### config.mk
export PLATFORM = asap7
export DESIGN_NAME = crc_framer_flat
export DESIGN_NICKNAME = d
export VERILOG_FILES = /design/src/rtl/crc_framer_if.sv /design/src/rtl/crc_framer.sv /design/src/flat_wrapper.sv
export SDC_FILE = /design/constraint.sdc
export NUM_CORES = 1
export LEC_CHECK = 0
export BUFFER_PORTS_ARGS = -buffer_cell BUFx3_ASAP7_75t_R
export CAP_MARGIN = 20
export CORE_ASPECT_RATIO = 1.4
export CORE_MARGIN = 1
export CORE_UTILIZATION = 55
export CORNER = BC
export DETAILED_ROUTE_END_ITERATION = 10
export PLACE_DENSITY = 0.75
export SLEW_MARGIN = 20
export SYNTH_ARGS = -nofsm -noshare
export SYNTH_HDL_FRONTEND = slang
export SYNTH_SLANG_ARGS = --single-unit
### constraint.sdc
# times in ps, capacitances in fF
create_clock -name clk -period 461 [get_ports clk]
set_input_delay 46.1 -clock clk [delete_from_list [all_inputs] [get_ports clk]]
set_output_delay 46.1 -clock clk [all_outputs]
set_load 5 [all_outputs]
### src/rtl/crc_framer_if.sv
// Serial framer handshake bundle: payload bits in, framed payload + CRC24B bits out.
interface crc_framer_if;
  logic sof_in;
  logic blk_sel_in;
  logic in_valid;
  logic in_data;
  logic in_ready;
  logic block_size;
  logic crc_start;
  logic crc_data;
  logic crc_end;
  logic out_valid;
  logic busy;
  logic sof_err;

  modport master (
    output sof_in, blk_sel_in, in_valid, in_data,
    input  in_ready, block_size, crc_start, crc_data, crc_end, out_valid, busy, sof_err
  );

  modport slave (
    input  sof_in, blk_sel_in, in_valid, in_data,
    output in_ready, block_size, crc_start, crc_data, crc_end, out_valid, busy, sof_err
  );
endinterface

### src/rtl/crc_framer.sv
// Bit-serial CRC24B framer: passes K-24 payload bits through one register stage,
// then appends the 24-bit CRC MSB first and idles one gap cycle.
module crc_framer (
  input  logic         clk,
  input  logic         reset,
  crc_framer_if.slave  bus
);
  localparam logic [23:0] POLY  = 24'h800063;
  localparam logic [12:0] LEN_S = 13'd1032;
  localparam logic [12:0] LEN_L = 13'd6120;

  typedef enum logic [1:0] {IDLE, PAYLOAD, APPEND, GAP} state_t;

  state_t      state, state_nx;
  logic [12:0] cnt, cnt_nx;
  logic [23:0] crc, crc_nx;
  logic        bsel, bsel_nx;
  logic        ov, od, os, oe, se;
  logic        ov_nx, od_nx, os_nx, oe_nx, se_nx;
  logic        accept;
  logic [12:0] plen;

  function automatic logic [23:0] crc_step(input logic [23:0] c, input logic d);
    crc_step = {c[22:0], 1'b0} ^ ((c[23] ^ d) ? POLY : 24'h0);
  endfunction

  assign bus.in_ready   = (state == IDLE) || (state == PAYLOAD);
  assign bus.busy       = (state != IDLE);
  assign bus.block_size = bsel;
  assign bus.out_valid  = ov;
  assign bus.crc_data   = od;
  assign bus.crc_start  = os;
  assign bus.crc_end    = oe;
  assign bus.sof_err    = se;

  assign accept = bus.in_valid && bus.in_ready;
  assign plen   = bsel ? LEN_L : LEN_S;

  always_ff @(posedge clk or posedge reset) begin
    if (reset) state <= IDLE;
    else       state <= state_nx;
  end

  always_ff @(posedge clk or posedge reset) begin
    if (reset) begin
      cnt  <= '0;
      crc  <= '0;
      bsel <= 1'b0;
      ov   <= 1'b0;
      od   <= 1'b0;
      os   <= 1'b0;
      oe   <= 1'b0;
      se   <= 1'b0;
    end else begin
      cnt  <= cnt_nx;
      crc  <= crc_nx;
      bsel <= bsel_nx;
      ov   <= ov_nx;
      od   <= od_nx;
      os   <= os_nx;
      oe   <= oe_nx;
      se   <= se_nx;
    end
  end

  // Output flags are registered, so every output lags the state that produced it by one cycle.
  always_comb begin
    state_nx = state;
    cnt_nx   = cnt;
    crc_nx   = crc;
    bsel_nx  = bsel;
    ov_nx    = 1'b0;
    od_nx    = 1'b0;
    os_nx    = 1'b0;
    oe_nx    = 1'b0;
    se_nx    = 1'b0;
    case (state)
      IDLE: begin
        if (accept && bus.sof_in) begin
          bsel_nx  = bus.blk_sel_in;
          crc_nx   = crc_step(24'h0, bus.in_data);
          cnt_nx   = 13'd1;
          ov_nx    = 1'b1;
          od_nx    = bus.in_data;
          os_nx    = 1'b1;
          state_nx = PAYLOAD;
        end
      end
      PAYLOAD: begin
        if (accept) begin
          crc_nx = crc_step(crc, bus.in_data);
          cnt_nx = cnt + 13'd1;
          ov_nx  = 1'b1;
          od_nx  = bus.in_data;
          se_nx  = bus.sof_in;
          if (cnt == plen - 13'd1) begin
            cnt_nx   = '0;
            state_nx = APPEND;
          end
        end
      end
      APPEND: begin
        ov_nx  = 1'b1;
        od_nx  = crc[23];
        crc_nx = {crc[22:0], 1'b0};
        cnt_nx = cnt + 13'd1;
        if (cnt == 13'd23) begin
          oe_nx    = 1'b1;
          state_nx = GAP;
        end
      end
      GAP: begin
        cnt_nx   = '0;
        state_nx = IDLE;
      end
      default: state_nx = IDLE;
    endcase
  end
endmodule

### src/flat_wrapper.sv
// flat-port wrapper written by rule: the top's interface ports become plain ports
module crc_framer_flat 
  (clk, reset, bus_sof_in, bus_blk_sel_in, bus_in_valid, bus_in_data, bus_in_ready, bus_block_size, bus_crc_start, bus_crc_data, bus_crc_end, bus_out_valid, bus_busy, bus_sof_err);
  crc_framer_if bus_i ();
  input  logic clk;
  input  logic reset;
  input wire logic [$bits(bus_i.sof_in)-1:0] bus_sof_in;
  input wire logic [$bits(bus_i.blk_sel_in)-1:0] bus_blk_sel_in;
  input wire logic [$bits(bus_i.in_valid)-1:0] bus_in_valid;
  input wire logic [$bits(bus_i.in_data)-1:0] bus_in_data;
  output wire logic [$bits(bus_i.in_ready)-1:0] bus_in_ready;
  output wire logic [$bits(bus_i.block_size)-1:0] bus_block_size;
  output wire logic [$bits(bus_i.crc_start)-1:0] bus_crc_start;
  output wire logic [$bits(bus_i.crc_data)-1:0] bus_crc_data;
  output wire logic [$bits(bus_i.crc_end)-1:0] bus_crc_end;
  output wire logic [$bits(bus_i.out_valid)-1:0] bus_out_valid;
  output wire logic [$bits(bus_i.busy)-1:0] bus_busy;
  output wire logic [$bits(bus_i.sof_err)-1:0] bus_sof_err;
  assign bus_i.sof_in = bus_sof_in;
  assign bus_i.blk_sel_in = bus_blk_sel_in;
  assign bus_i.in_valid = bus_in_valid;
  assign bus_i.in_data = bus_in_data;
  assign bus_in_ready = bus_i.in_ready;
  assign bus_block_size = bus_i.block_size;
  assign bus_crc_start = bus_i.crc_start;
  assign bus_crc_data = bus_i.crc_data;
  assign bus_crc_end = bus_i.crc_end;
  assign bus_out_valid = bus_i.out_valid;
  assign bus_busy = bus_i.busy;
  assign bus_sof_err = bus_i.sof_err;
  crc_framer u_core (.clk(clk), .reset(reset), .bus(bus_i));
endmodule
Yosys cells after proc, flatten, opt, wreduce, memory -nomap -nowiden
Index checks and enable logic that the tools add are counted.
{"block": "op_classes", "n_addsub": 2, "eq_ne": 9, "muxes": 26, "n_bitwise": 2, "reduce_logical": 10}
{"cell": "$mux W24", "n": 4}
{"cell": "$pmux W24 S3", "n": 1}
{"cell": "$mux W13", "n": 4}
{"cell": "$pmux W13 S4", "n": 1}
{"cell": "$xor A24 B24 Y24", "n": 1}
{"cell": "$add A13 B1 Y13 const B", "n": 1}
{"cell": "$eq A13 B13 Y1", "n": 1}
{"cell": "$eq A13 B5 Y1 const B", "n": 1}
{"cell": "$sub A13 B1 Y13 const B", "n": 1}
{"cell": "$mux W1", "n": 9}
{"cell": "$mux W2", "n": 4}
{"cell": "$pmux W2 S4", "n": 1}
{"cell": "$pmux W1 S3", "n": 2}
{"cell": "$eq A2 B2 Y1 const B", "n": 2}
{"cell": "$ne A2 B1 Y1 const B", "n": 2}
{"cell": "$ne A2 B2 Y1 const B", "n": 2}
{"cell": "$reduce_and A2 Y1", "n": 2}
{"cell": "$reduce_and A4 Y1", "n": 1}
{"cell": "$reduce_and A3 Y1", "n": 1}
{"cell": "$reduce_bool A3 Y1", "n": 1}
{"cell": "$eq A2 B1 Y1 const B", "n": 1}
{"cell": "$logic_and A1 B1 Y1", "n": 2}
{"cell": "$logic_not A2 Y1", "n": 1}
{"cell": "$reduce_bool A2 Y1", "n": 1}
{"cell": "2 further kinds", "n": 2}
{"block": "word_totals", "regBits": 45, "out_inout_bits": 8, "wordCells": 58}

Depth between registers and ports, before layout
Gate-level depths: netlist (run 1).
{"block": "depth", "ltp_word": 6, "ltp_mapped": 7}

Worst setup path before layout (run 1)
No wires, ideal clock.
{"block": "synth_path", "path_kind": "flip-flop to flip-flop", "start": "register u_core.cnt[0]", "end": "register u_core.cnt[5]", "setup_ps": 5.9, "t_arrival_ps": 205.4, "path_slack_ps": 249.7, "path_stages_with_launch": 7, "path_buffers": 1, "path_cell_list": "DFFASRHQNx1 -> OR3x1 -> OR5x1 -> OR3x1 -> OA22x2 -> BUFx6f -> OA211x2"}
{"block": "synth_between", "elab_chain_len": 4}
{"item": "start, declared", "line_no": "crc_framer.sv:15", "text": "logic [12:0] cnt, cnt_nx;"}
{"item": "start signal, assigned", "line_no": "crc_framer.sv:55", "text": "cnt <= cnt_nx;"}
{"item": "$add A13 B1 Y13 / $eq A13 B13 Y1 (equally long branches)", "line_no": "crc_framer.sv:92, crc_framer.sv:106, crc_framer.sv:96"}
{"item": "$mux W13", "line_no": "crc_framer.sv:96", "text": "if (cnt == plen - 13'd1) begin"}
{"item": "$mux W13", "line_no": "crc_framer.sv:90", "text": "if (accept) begin"}
{"item": "$pmux W13 S4 (*)", "line_no": "crc_framer.sv:77", "text": "case (state)"}
Mark *: on every way between the ends. The rest lies on a longest branch, timed or not. The select of a mux whose other input is x is not followed.
A chain may end at the register's enable or synchronous reset.

Final worst setup path (run 1)
{"block": "layout_path", "start": "register u_core.state[0]", "end": "register u_core.crc[4]"}
{"block": "layout_between", "elab_chain_len": 6}
{"item": "start, declared", "line_no": "crc_framer.sv:14", "text": "state_t state, state_nx;"}
{"item": "start signal, assigned", "line_no": "crc_framer.sv:41", "text": "else state <= state_nx;"}
{"item": "$eq A2 B1 Y1 / $logic_not A2 Y1 (equally long branches)", "line_no": "crc_framer.sv:27, crc_framer.sv:77"}
{"item": "$logic_or A1 B1 Y1", "line_no": "crc_framer.sv:27", "text": "assign bus.in_ready = (state == IDLE) || (state == PAYLOAD);"}
{"item": "$logic_and A1 B1 Y1", "line_no": "crc_framer.sv:36", "text": "assign accept = bus.in_valid && bus.in_ready;"}
{"item": "$logic_and A1 B1 Y1", "line_no": "crc_framer.sv:79", "text": "if (accept && bus.sof_in) begin"}
{"item": "$ne A2 B2 Y1 (no line)"}
{"item": "$reduce_and A3 Y1 (no line)"}
{"item": "end signal, assigned", "line_no": "crc_framer.sv:56", "text": "crc <= crc_nx;"}
{"item": "end, declared", "line_no": "crc_framer.sv:16", "text": "logic [23:0] crc, crc_nx;"}
Parallel ways exist; a longest one is shown, timed or not.

==> run_results.csv, run 1 <==
group,metric,value,unit
status,outcome,"finished clean",
clock_tree,postCtsSetupBuffers,0,
synth,yosys-top-cells-count,"DFFASRHQNx1, INVx1, OAI22x1",
timing,timing.hold.ws,21.3,ps
drt,ant_nets,0,
critical_path,criticalPathCategory,"flop to flop",
placement,dp_hpwl,353,um
layout,layout.nets,259,
synth,async_flop_share,100,%
clock_tree,cts_sinks,45,
synth,yosysMostFrequentCell,"DFFASRHQNx1",
critical_path,arrival,290,ps
synth,yosys.area_share.simple,14.7,%
floorplan,initial_core_util,56.9,%
drt,wl_m4,27,um
synth,netlist_instances,198,
timing,fmax,3.80,GHz
synth,synth_top_area_cell,"DFFASRHQNx1",
clock_tree,clockBufferDepth,2,
timing,slew_viol_final,0,
synth,synth_fa_ha_area_share,0,%
grt,grt_max_degree,46,
drt,routedWlPerCell,1.51,um
timing,period_minus_slack,263,ps
floorplan,die_h,11.1,um
synth,post_synth.cell_area_avg,0.164,um2
critical_path,ff2ff_path_depth,6,
placement,gp_congestion,0.526,
drt,dr_wl_m3,283,um
placement,dp_cells,312,
grt,grt_pass1_vias,1939,
critical_path,reg2reg_slack,198,ps
power_and_ir_drop,powerDensity,10700,nW/um2
timing,tightest_slew,113,ps
clock_tree,cts_hold_buf,0,
synth,syn_area,32.6,um2
timing,skew,3.75,ps
drt,drt_wl_total,484,um
synth,synth_top_area_share,52.4,%
clock_tree,clkTransAtPathRegs,31,ps
layout,drive_gt1_share,24.0,%
clock_tree,numCtsBuffers,5,
run,cap_violations,0,
drt,drt_iter0_markers,46,
layout,layout.cells.non_filler,320,
drt,wl_m2,160,um
critical_path,crit_path_end_kind,"flop",
synth,synth_compound_area_share,23.6,%
timing,hold_viol_final,0,
layout,area.growth.synth_to_final,14.7,%
critical_path,cp_max_fo,20,
synth,synth.distinct_cells,34,
timing,fin_setup_tns,0,ps
floorplan,core-area,57.3,um2
timing,slew_headroom,64.5,%
timing,setup_viol,0,
synth,yosys_warnings,1,
placement,io_buffer_count,13,
critical_path,r2r_start,"u_core.state[0]$_DFFE_PP0P_",
synth,synth-seq-cells,45,
timing,rsz0062_at_grt,"false",
grt,gr-total-overflow,0,
clock_tree,htree_levels,2,
worst_hold_path,hp-class,"input port to flop",
floorplan,die_w,8.50,um
grt,grtUsageTotal,7.15,%
clock_tree,ctsResizeCount,0,
synth,synth_xor_area_share,3.45,%
critical_path,worstReg2RegEnd,"u_core.crc[4]$_DFFE_PP0P_",
worst_hold_path,min_to,"u_core.bus.block_size$_DFFE_PP0P_",
clock_tree,cts_tree,"done",
floorplan,num_io_pins,14,
worst_hold_path,min-delay-start,"bus_blk_sel_in",
floorplan,rows,33,
synth,synth_ff_type,"DFFASRHQNx1",
clock_tree,root_buffer,"BUFx2",
drt,drc,0,
synth,synth_seq_area_share,52.4,%
synth,synthTopCellsByArea,"DFFASRHQNx1, OAI22x1, AO21x1",
drt,vias,2001,
power_and_ir_drop,p_leak,16.0,nW
floorplan,die_area,94.4,um2
critical_path,startpoint_type,"flop",
layout,diodes,0,
layout,utilization,65.2,%
drt,via_per_inst,6.25,
timing,finalCritPeriodShare,57.1,%
clock_tree,insertion_delay,41,ps
synth,synth_comb_area_leader,"compound AO/OA/AOI/OAI gates",
drt,first_pass_iters,3,
power_and_ir_drop,ir_drop,0.00244,V
grt,grt_pass1_wl,852,um
worst_hold_path,min_delay_path_depth,4,
critical_path,crit_required,488,ps
-- cell usage in the layout (no fill, tap or decap), types with 4 or more instances in the layout --
cell type,count
BUFx2,5
OA211x2,7
OR3x1,6
OA21x2,6
NOR2x1,5
OAI22x1,19
OAI21x1,9
AND3x1,7
XNOR2x2,4
DFFASRHQNx1,45
INVx1,19
BUFx3,15
TIEHIx1,45
NAND2x1,9
AO21x1,14
AND2x2,10
-- cell type report --
cell class	instances	area, um2
clock buffer	5	0.365
multi-input combinational	122	13.6
clock inverter	3	0.262
tie	45	1.97
inverter	19	0.831
timing repair buffer	15	1.31
tap	66	1.92
fill	342	19.9
sequential	45	17.1
-- flip-flops by register name (all words and copies together) (netlist names) --
register and flops:
u_core.bus.crc_end 1, u_core.state 2, u_core.bus.crc_data 1, u_core.bus.out_valid 1, u_core.bus.crc_start 1, u_core.bus.block_size 1
u_core.cnt 13, u_core.bus.sof_err 1, u_core.crc 24
-- cell families (layout without fill, tap and decap cells) --
| family | count (synthesis) | after routing |
|---|---|---|
| AO/OA/AOI/OAI | 64 | 64 |
| XOR/XNOR | 7 | 7 |
| buffers and inverters | 30 | 42 |
| flip-flops | 45 | 45 |
| other | 1 | 45 |
| AND/OR/NAND/NOR | 51 | 51 |
-- worst max path at each step --
stage | endpoint | depth (start not counted) | slack (ps) | startpoint
6_report | u_core.crc[4]$_DFFE_PP0P_ | 6 | 198 | u_core.state[0]$_DFFE_PP0P_
5_1_grt | u_core.crc[17]$_DFFE_PP0P_ | 6 | 186 | u_core.state[0]$_DFFE_PP0P_
3_3_place_gp | u_core.crc[11]$_DFFE_PP0P_ | 6 | 208 | u_core.state[0]$_DFFE_PP0P_
2_1_floorplan | u_core.cnt[5]$_DFFE_PP0P_ | 6 | 250 | u_core.cnt[0]$_DFFE_PP0P_
3_5_place_dp | u_core.crc[9]$_DFFE_PP0P_ | 6 | 203 | u_core.state[0]$_DFFE_PP0P_
4_1_cts | u_core.crc[16]$_DFFE_PP0P_ | 6 | 198 | u_core.state[0]$_DFFE_PP0P_
-- routing by layer --
| layer | vias to the layer above | track usage [%] | part of all wire [%] |
|---|---|---|---|
| M4 | 16 | 2.06 | 5.6 |
| M5 | 0 | 2.35 | 2.9 |
| M3 | 70 | 15.7 | 58 |
| M2 | 1151 | 14.6 | 33 |
| M7 | - | 0 | 0 |
| M6 | 0 | 0 | 0 |
| M1 | 764 | - | - |
-- through the flow --
step	total power (W)	cell area [um2]	setup WS, ps
2_1_floorplan	0.000320	34.5	250
6_report	0.000401	37.3	198
3_3_place_gp	0.000334	36.7	208
5_1_grt	0.000415	37.3	186
4_1_cts	0.000403	37.3	198
3_5_place_dp	0.000334	36.7	203
-- critical path, stage by stage, from the launching register on --
cell         delay (ps)
DFFASRHQNx1          82
INVx1                29
OAI21x1              33
AO21x1               34
INVx1                13
BUFx3                37
OAI22x1              17
-- power by group --
group          switching [W]  leakage, nW  internal (W)
Clock              0.0000507        0.413     0.0000196
Sequential         0.0000395         4.99      0.000164
Combinational      0.0000561         10.6     0.0000711
Note: power is estimated with default switching activity, not from simulation.
==> run 2: changes to the inputs <==
==> constraint.sdc (replaced) <==
# times in ps, capacitances in fF
create_clock -name clk -period 280 [get_ports clk]
set_input_delay 28 -clock clk [delete_from_list [all_inputs] [get_ports clk]]
set_output_delay 28 -clock clk [all_outputs]
set_load 5 [all_outputs]
==> run_results.csv, run 2 (synthesis results as in run 1) <==
group,metric,value,unit
status,outcome,"finished clean",
run,cap_violations,0,
floorplan,die_w,8.50,um
floorplan,num_io_pins,14,
layout,largest_register,"u_core.crc",
power_and_ir_drop,ir_drop,0.00339,V
critical_path,ff2ff_path_depth,5,
drt,drt_iter0_markers,25,
drt,ant_nets,0,
timing,tightest_slew,95.3,ps
power_and_ir_drop,power.total,0.000656,W
clock_tree,clockBufferDepth,2,
placement,io_buffer_count,13,
critical_path,crit_path_frequent_cell,"BUFx3",
timing,slew_viol_final,0,
power_and_ir_drop,powerDensity,17500,nW/um2
critical_path,crit_path_start,"u_core.state[1]$_DFFE_PP0P_",
floorplan,initial_core_util,56.9,%
timing,finalCritPeriodShare,80.7,%
layout,n_fill_cell,312,
critical_path,worstReg2RegEnd,"u_core.crc[12]$_DFFE_PP0P_",
critical_path,crit_chain,"BUFx3, AO21x1, INVx1, BUFx3, OAI22x1",
layout,drive_gt1_share,24.6,%
clock_tree,htree_levels,2,
critical_path,criticalPathCategory,"flop to flop",
critical_path,startpoint_type,"flop",
grt,grt.busiest_layer,"M3",
power_and_ir_drop,p_leak,16.2,nW
drt,drt_wl_total,483,um
clock_tree,cts_hold_buf,0,
timing,hold_viol_final,0,
timing,setup_viol,0,
placement,gp_congestion,0.524,
critical_path,r2r_start,"u_core.state[1]$_DFFE_PP0P_",
grt,grt_util_m3,15.6,%
critical_path,crit_cells,5,
critical_path,crit_required,307,ps
layout,final_cell_mix,"DFFASRHQNx1, TIEHIx1, INVx1, OAI22x1, BUFx3",
timing,slew_headroom,70.2,%
layout,area.growth.synth_to_final,15.2,%
grt,grt_pass1_wl,862,um
placement,dp_cells,314,
drt,vias,2019,
timing,fmax,4.43,GHz
timing,period_minus_slack,226,ps
drt,drc,0,
clock_tree,cts_tree,"done",
critical_path,crit_path_end_kind,"flop",
timing,rsz0062_at_grt,"false",
critical_path,reg2reg_slack,54,ps
timing,fin_setup_tns,0,ps
grt,gr-total-overflow,0,
grt,grtUsageTotal,7.15,%
drt,wl_m2,168,um
clock_tree,root_buffer,"BUFx2",
critical_path,worstPathBufferInverterCount,3,
drt,routedWlPerCell,1.50,um
layout,top_regs,"u_core.crc: 24 flops, u_core.cnt: 13 flops, u_core.state: 2 flops",
critical_path,crit_family,"flip-flops",
floorplan,rows,33,
clock_tree,postCtsSetupBuffers,0,
layout,diodes,0,
timing,skew,4.99,ps
drt,via_per_inst,6.27,
critical_path,slowest_delay,79,ps
drt,wl_m4,29,um
clock_tree,numCtsBuffers,5,
timing,timing.hold.ws,5.20,ps
grt,grt_util_m2,15.0,%
grt,grt_max_degree,46,
grt,grt_pass1_vias,1966,
floorplan,die_h,11.1,um
critical_path,arrival,253,ps
clock_tree,insertion_delay,41,ps
grt,grtUsagem4,1.97,%
layout,utilization,65.5,%
placement,dp_hpwl,355,um
critical_path,crit_slowest_cell,"DFFASRHQNx1",
clock_tree,clkTransAtPathRegs,29,ps
drt,first_pass_iters,4,
drt,dr_wl_m3,272,um
clock_tree,ctsResizeCount,0,
critical_path,cp-endpoint,"u_core.crc[12]$_DFFE_PP0P_",
floorplan,core-area,57.3,um2
clock_tree,cts_sinks,45,
layout,largest_reg_flops,24,
worst_hold_path,hp-class,"input port to flop",
layout,layout.cells.non_filler,322,
floorplan,die_area,94.4,um2
critical_path,cp_max_fo,20,
layout,layout.nets,261,
run 2: metrics by stage:
stage	cell area, um2	setup WS, ps
after CTS	37.5	56.8
after global placement	36.9	60.2
final	37.5	54.1
after detailed placement	36.9	59.7
after floorplan	34.5	68.7
after global routing	37.5	47.1
run 2: cell type report:
cell class / instances / area [um2] / share of cell area [%]
Clock buffer: 5 / 0.365 / 0.972
Clock inverter: 3 / 0.248 / 0.661
Inverter: 19 / 0.831 / 2.22
Multi-Input combinational cell: 122 / 13.6 / 36.3
Sequential cell: 45 / 17.1 / 45.5
Tap cell: 66 / 1.92 / 5.13
Tie cell: 45 / 1.97 / 5.25
Timing Repair Buffer: 17 / 1.49 / 3.97
run 2: layer usage:
metal  vias to the layer above  part of all wire (%)
M3                          74                    56
M1                         768                     -
M7                           -                     0
M4                          17                   6.0
M2                        1160                    35
M5                           0                   2.7
M6                           0                     0
run 2: worst min-delay path by stage:
stage                               start                                 to  slack [ps]  cells after the start
6_report                   bus_blk_sel_in  u_core.bus.block_size$_DFFE_PP0P_           5                      4
5_1_grt                    bus_blk_sel_in  u_core.bus.block_size$_DFFE_PP0P_           4                      4
4_1_cts                    bus_blk_sel_in  u_core.bus.block_size$_DFFE_PP0P_           4                      4
3_5_place_dp   u_core.crc[10]$_DFFE_PP0P_         u_core.crc[11]$_DFFE_PP0P_          40                      1
3_3_place_gp   u_core.crc[12]$_DFFE_PP0P_         u_core.crc[13]$_DFFE_PP0P_          41                      1
2_1_floorplan              bus_blk_sel_in  u_core.bus.block_size$_DFFE_PP0P_          38                      3
run 2: worst register-to-register path, delay by kind of cell, from the launching register on:
kind / cells / stage delay, ps
buffers and inverters: 3 / 81
DFF: 1 / 79
AOI/OAI and AO/OA: 2 / 54
run 2: power breakdown:
group	internal [W]	switching [W]	total, W
registers	0.000270	0.0000645	0.000334
clock network	0.0000318	0.0000815	0.000113
logic	0.000117	0.0000916	0.000209
==> run 3: changes to the inputs <==
--- a/config.mk
+++ b/config.mk
@@ -9,10 +9,10 @@
 export CAP_MARGIN = 20
 export CORE_ASPECT_RATIO = 1.4
 export CORE_MARGIN = 1
-export CORE_UTILIZATION = 55
+export CORE_UTILIZATION = 54
 export CORNER = BC
 export DETAILED_ROUTE_END_ITERATION = 10
-export PLACE_DENSITY = 0.75
+export PLACE_DENSITY = 0.77
 export SLEW_MARGIN = 20
 export SYNTH_ARGS = -nofsm -noshare
 export SYNTH_HDL_FRONTEND = slang
==> constraint.sdc (replaced) <==
# times in ps, capacitances in fF
create_clock -name clk -period 190 [get_ports clk]
set_input_delay 19 -clock clk [delete_from_list [all_inputs] [get_ports clk]]
set_output_delay 19 -clock clk [all_outputs]
set_load 5 [all_outputs]
==> run_results.csv, run 3 (synthesis results as in run 1) <==
group,metric,value,unit
status,outcome,"complete, but fails checks",
status,violations,"negative setup slack",
critical_path,crit_required,226,ps
floorplan,die_area,95.8,um2
run,cap_violations,0,
layout,utilization,69.6,%
timing,slew_headroom,69.2,%
power_and_ir_drop,combPwrFrac,37.1,%
drt,first_pass_iters,2,
grt,grt_max_degree,46,
drt,drt_iter0_markers,52,
layout,drive_gt1_share,32.7,%
power_and_ir_drop,p_switching,0.000356,W
floorplan,initial_core_util,55.9,%
clock_tree,clockBufferDepth,2,
timing,fmax,5.17,GHz
layout,seqCellArea,17.1,um2
drt,drt_wl_total,531,um
clock_tree,insertion_delay,41,ps
drt,drc,0,
floorplan,core-area,58.2,um2
grt,grt_pass1_vias,2097,
drt,ant_nets,0,
placement,dp_cells,332,
clock_tree,cts_tree,"done",
timing,skew,4.45,ps
floorplan,die_h,11.2,um
critical_path,crit_family,"simple AND/OR/NAND/NOR gates",
clock_tree,root_buffer,"BUFx2",
timing,tightest_slew,98.6,ps
layout,diodes,0,
timing,fin_ws,-3.43,ps
critical_path,cp_max_fo,3,
critical_path,startpoint_type,"flop",
grt,grt_pass1_wl,905,um
power_and_ir_drop,intPower,0.000698,W
drt,routedWlPerCell,1.52,um
floorplan,num_io_pins,14,
power_and_ir_drop,switching_share,33.8,%
floorplan,rows,33,
critical_path,arrival,230,ps
critical_path,crit_slowest_cell,"DFFASRHQNx1",
critical_path,reg2reg_slack,-3,ps
clock_tree,clkTransAtPathRegs,30,ps
placement,io_buffer_count,13,
placement,gp_congestion,0.545,
layout,top_regs,"u_core.crc: 24 flops, u_core.cnt: 13 flops, u_core.state: 2 flops",
power_and_ir_drop,power.total,0.00105,W
clock_tree,cts_sinks,45,
timing,rsz0062_at_grt,"true",
power_and_ir_drop,p_leak,20.1,nW
critical_path,worstPathBufferInverterCount,0,
critical_path,crit_path_end_kind,"flop",
timing,setup_viol,3,
power_and_ir_drop,ir_drop,0.00674,V
layout,n_fill_cell,300,
critical_path,worstReg2RegEnd,"u_core.state[0]$_DFFE_PP0P_",
timing,finalCritPeriodShare,102,%
floorplan,die_w,8.56,um
layout,layout.nets,290,
power_and_ir_drop,seqPwrFrac,45.2,%
clock_tree,numCtsBuffers,5,
critical_path,ff2ff_path_depth,5,
layout,largest_register,"u_core.crc",
critical_path,criticalPathCategory,"flop to flop",
grt,gr-total-overflow,0,
layout,multi_input_area,13.8,um2
drt,via_per_inst,6.23,
timing,period_minus_slack,193,ps
layout,largest_reg_flops,24,
grt,grtUsageTotal,7.25,%
layout,layout.cells.non_filler,350,
timing,slew_viol_final,0,
placement,dp_hpwl,382,um
drt,vias,2180,
clock_tree,htree_levels,2,
timing,hold_viol_final,0,
power_and_ir_drop,powerDensity,26000,nW/um2
critical_path,crit_chain,"XOR2x2, OR5x1, OR3x1, OR3x4, OA211x2",
critical_path,slowest_delay,52,ps
critical_path,r2r_start,"u_core.cnt[5]$_DFFE_PP0P_",
layout,final_cell_mix,"DFFASRHQNx1, TIEHIx1, BUFx3",
power_and_ir_drop,pwr-share-clk,17.6,%
layout,area.growth.synth_to_final,24.4,%
worst_hold_path,hp-class,"input port to asynchronous set/reset pin",
[run 3: changes by cell type in the layout (fill, tap and decap cells not counted)]
cell    before  now
BUFx3       17   37
BUFx6f       0    6
BUFx2        5    7
AO21x1      14   13
AO21x2       0    1
BUFx12       0    1
INVx1       19   18
INVx2        0    1
INVx3        2    1
INVx5        1    0
OA22x2       1    2
[run 3: metal layers]
layer | vias up | routed length (um) | global-route usage [%]
M1 | 828 | - | -
M2 | 1234 | 185 | 14.2
M3 | 103 | 296 | 16.6
M4 | 15 | 35 | 1.97
M5 | 0 | 14 | 2.38
M6 | 0 | 0 | 0
M7 | - | 0 | 0
[run 3: power groups by stage]
stage                     sequential (W)  clock [W]  combinational [W]
after CTS                       0.000477   0.000190           0.000389
after floorplan                 0.000491          0           0.000286
after detailed placement        0.000490          0           0.000366
final                           0.000476   0.000186           0.000391
after global routing            0.000482   0.000198           0.000409
after global placement          0.000487          0           0.000365
[run 3: stage by stage]
stage          TNS, ps  instance area, um2  setup slack, ps  hold slack, ps
6_report         -4.45                40.5            -3.43            1.47
5_1_grt          -32.7                40.5            -7.55            1.04
4_1_cts          -10.4                40.0            -3.81            1.27
3_5_place_dp     -84.5                38.7            -13.8            40.0
3_3_place_gp     -65.4                38.7            -11.1            40.0
2_1_floorplan     -133                34.6            -16.6            29.4
[run 3: worst max-delay path by stage]
stage,from,endpoint,slack (ps),cells after the start
6_report,u_core.cnt[5]$_DFFE_PP0P_,u_core.state[0]$_DFFE_PP0P_,-3,5
5_1_grt,u_core.cnt[5]$_DFFE_PP0P_,u_core.state[0]$_DFFE_PP0P_,-8,5
4_1_cts,u_core.cnt[1]$_DFFE_PP0P_,u_core.cnt[11]$_DFFE_PP0P_,-4,6
3_5_place_dp,u_core.cnt[5]$_DFFE_PP0P_,u_core.cnt[11]$_DFFE_PP0P_,-14,5
3_3_place_gp,u_core.cnt[5]$_DFFE_PP0P_,u_core.cnt[9]$_DFFE_PP0P_,-11,5
2_1_floorplan,u_core.cnt[0]$_DFFE_PP0P_,u_core.cnt[5]$_DFFE_PP0P_,-17,6
[run 3: repair_timing]
item                                    in CTS  in global routing
pin swaps                                   11                  1
endpoints found under the hold margin        2                  0
endpoints found under the setup margin      10                 31
cloned                                       1                  0
resized for setup                            1                  0
setup buffers                                4                  4
hold buffers                                 2                  0
[run 3: area by class of cell]
cell class,count,area share (%)
multi-input cells,123,34.0
repair buffers,45,10.5
well taps,66,4.75
inverters,19,2.09
clock buffers,6,1.48
tie cells,45,4.86
clock inverters,1,0.180
flip-flops and latches,45,42.1
[run 3: worst min-delay path, delay by kind of cell]
family                 cells  cell delay, ps
buffers and inverters      3              54
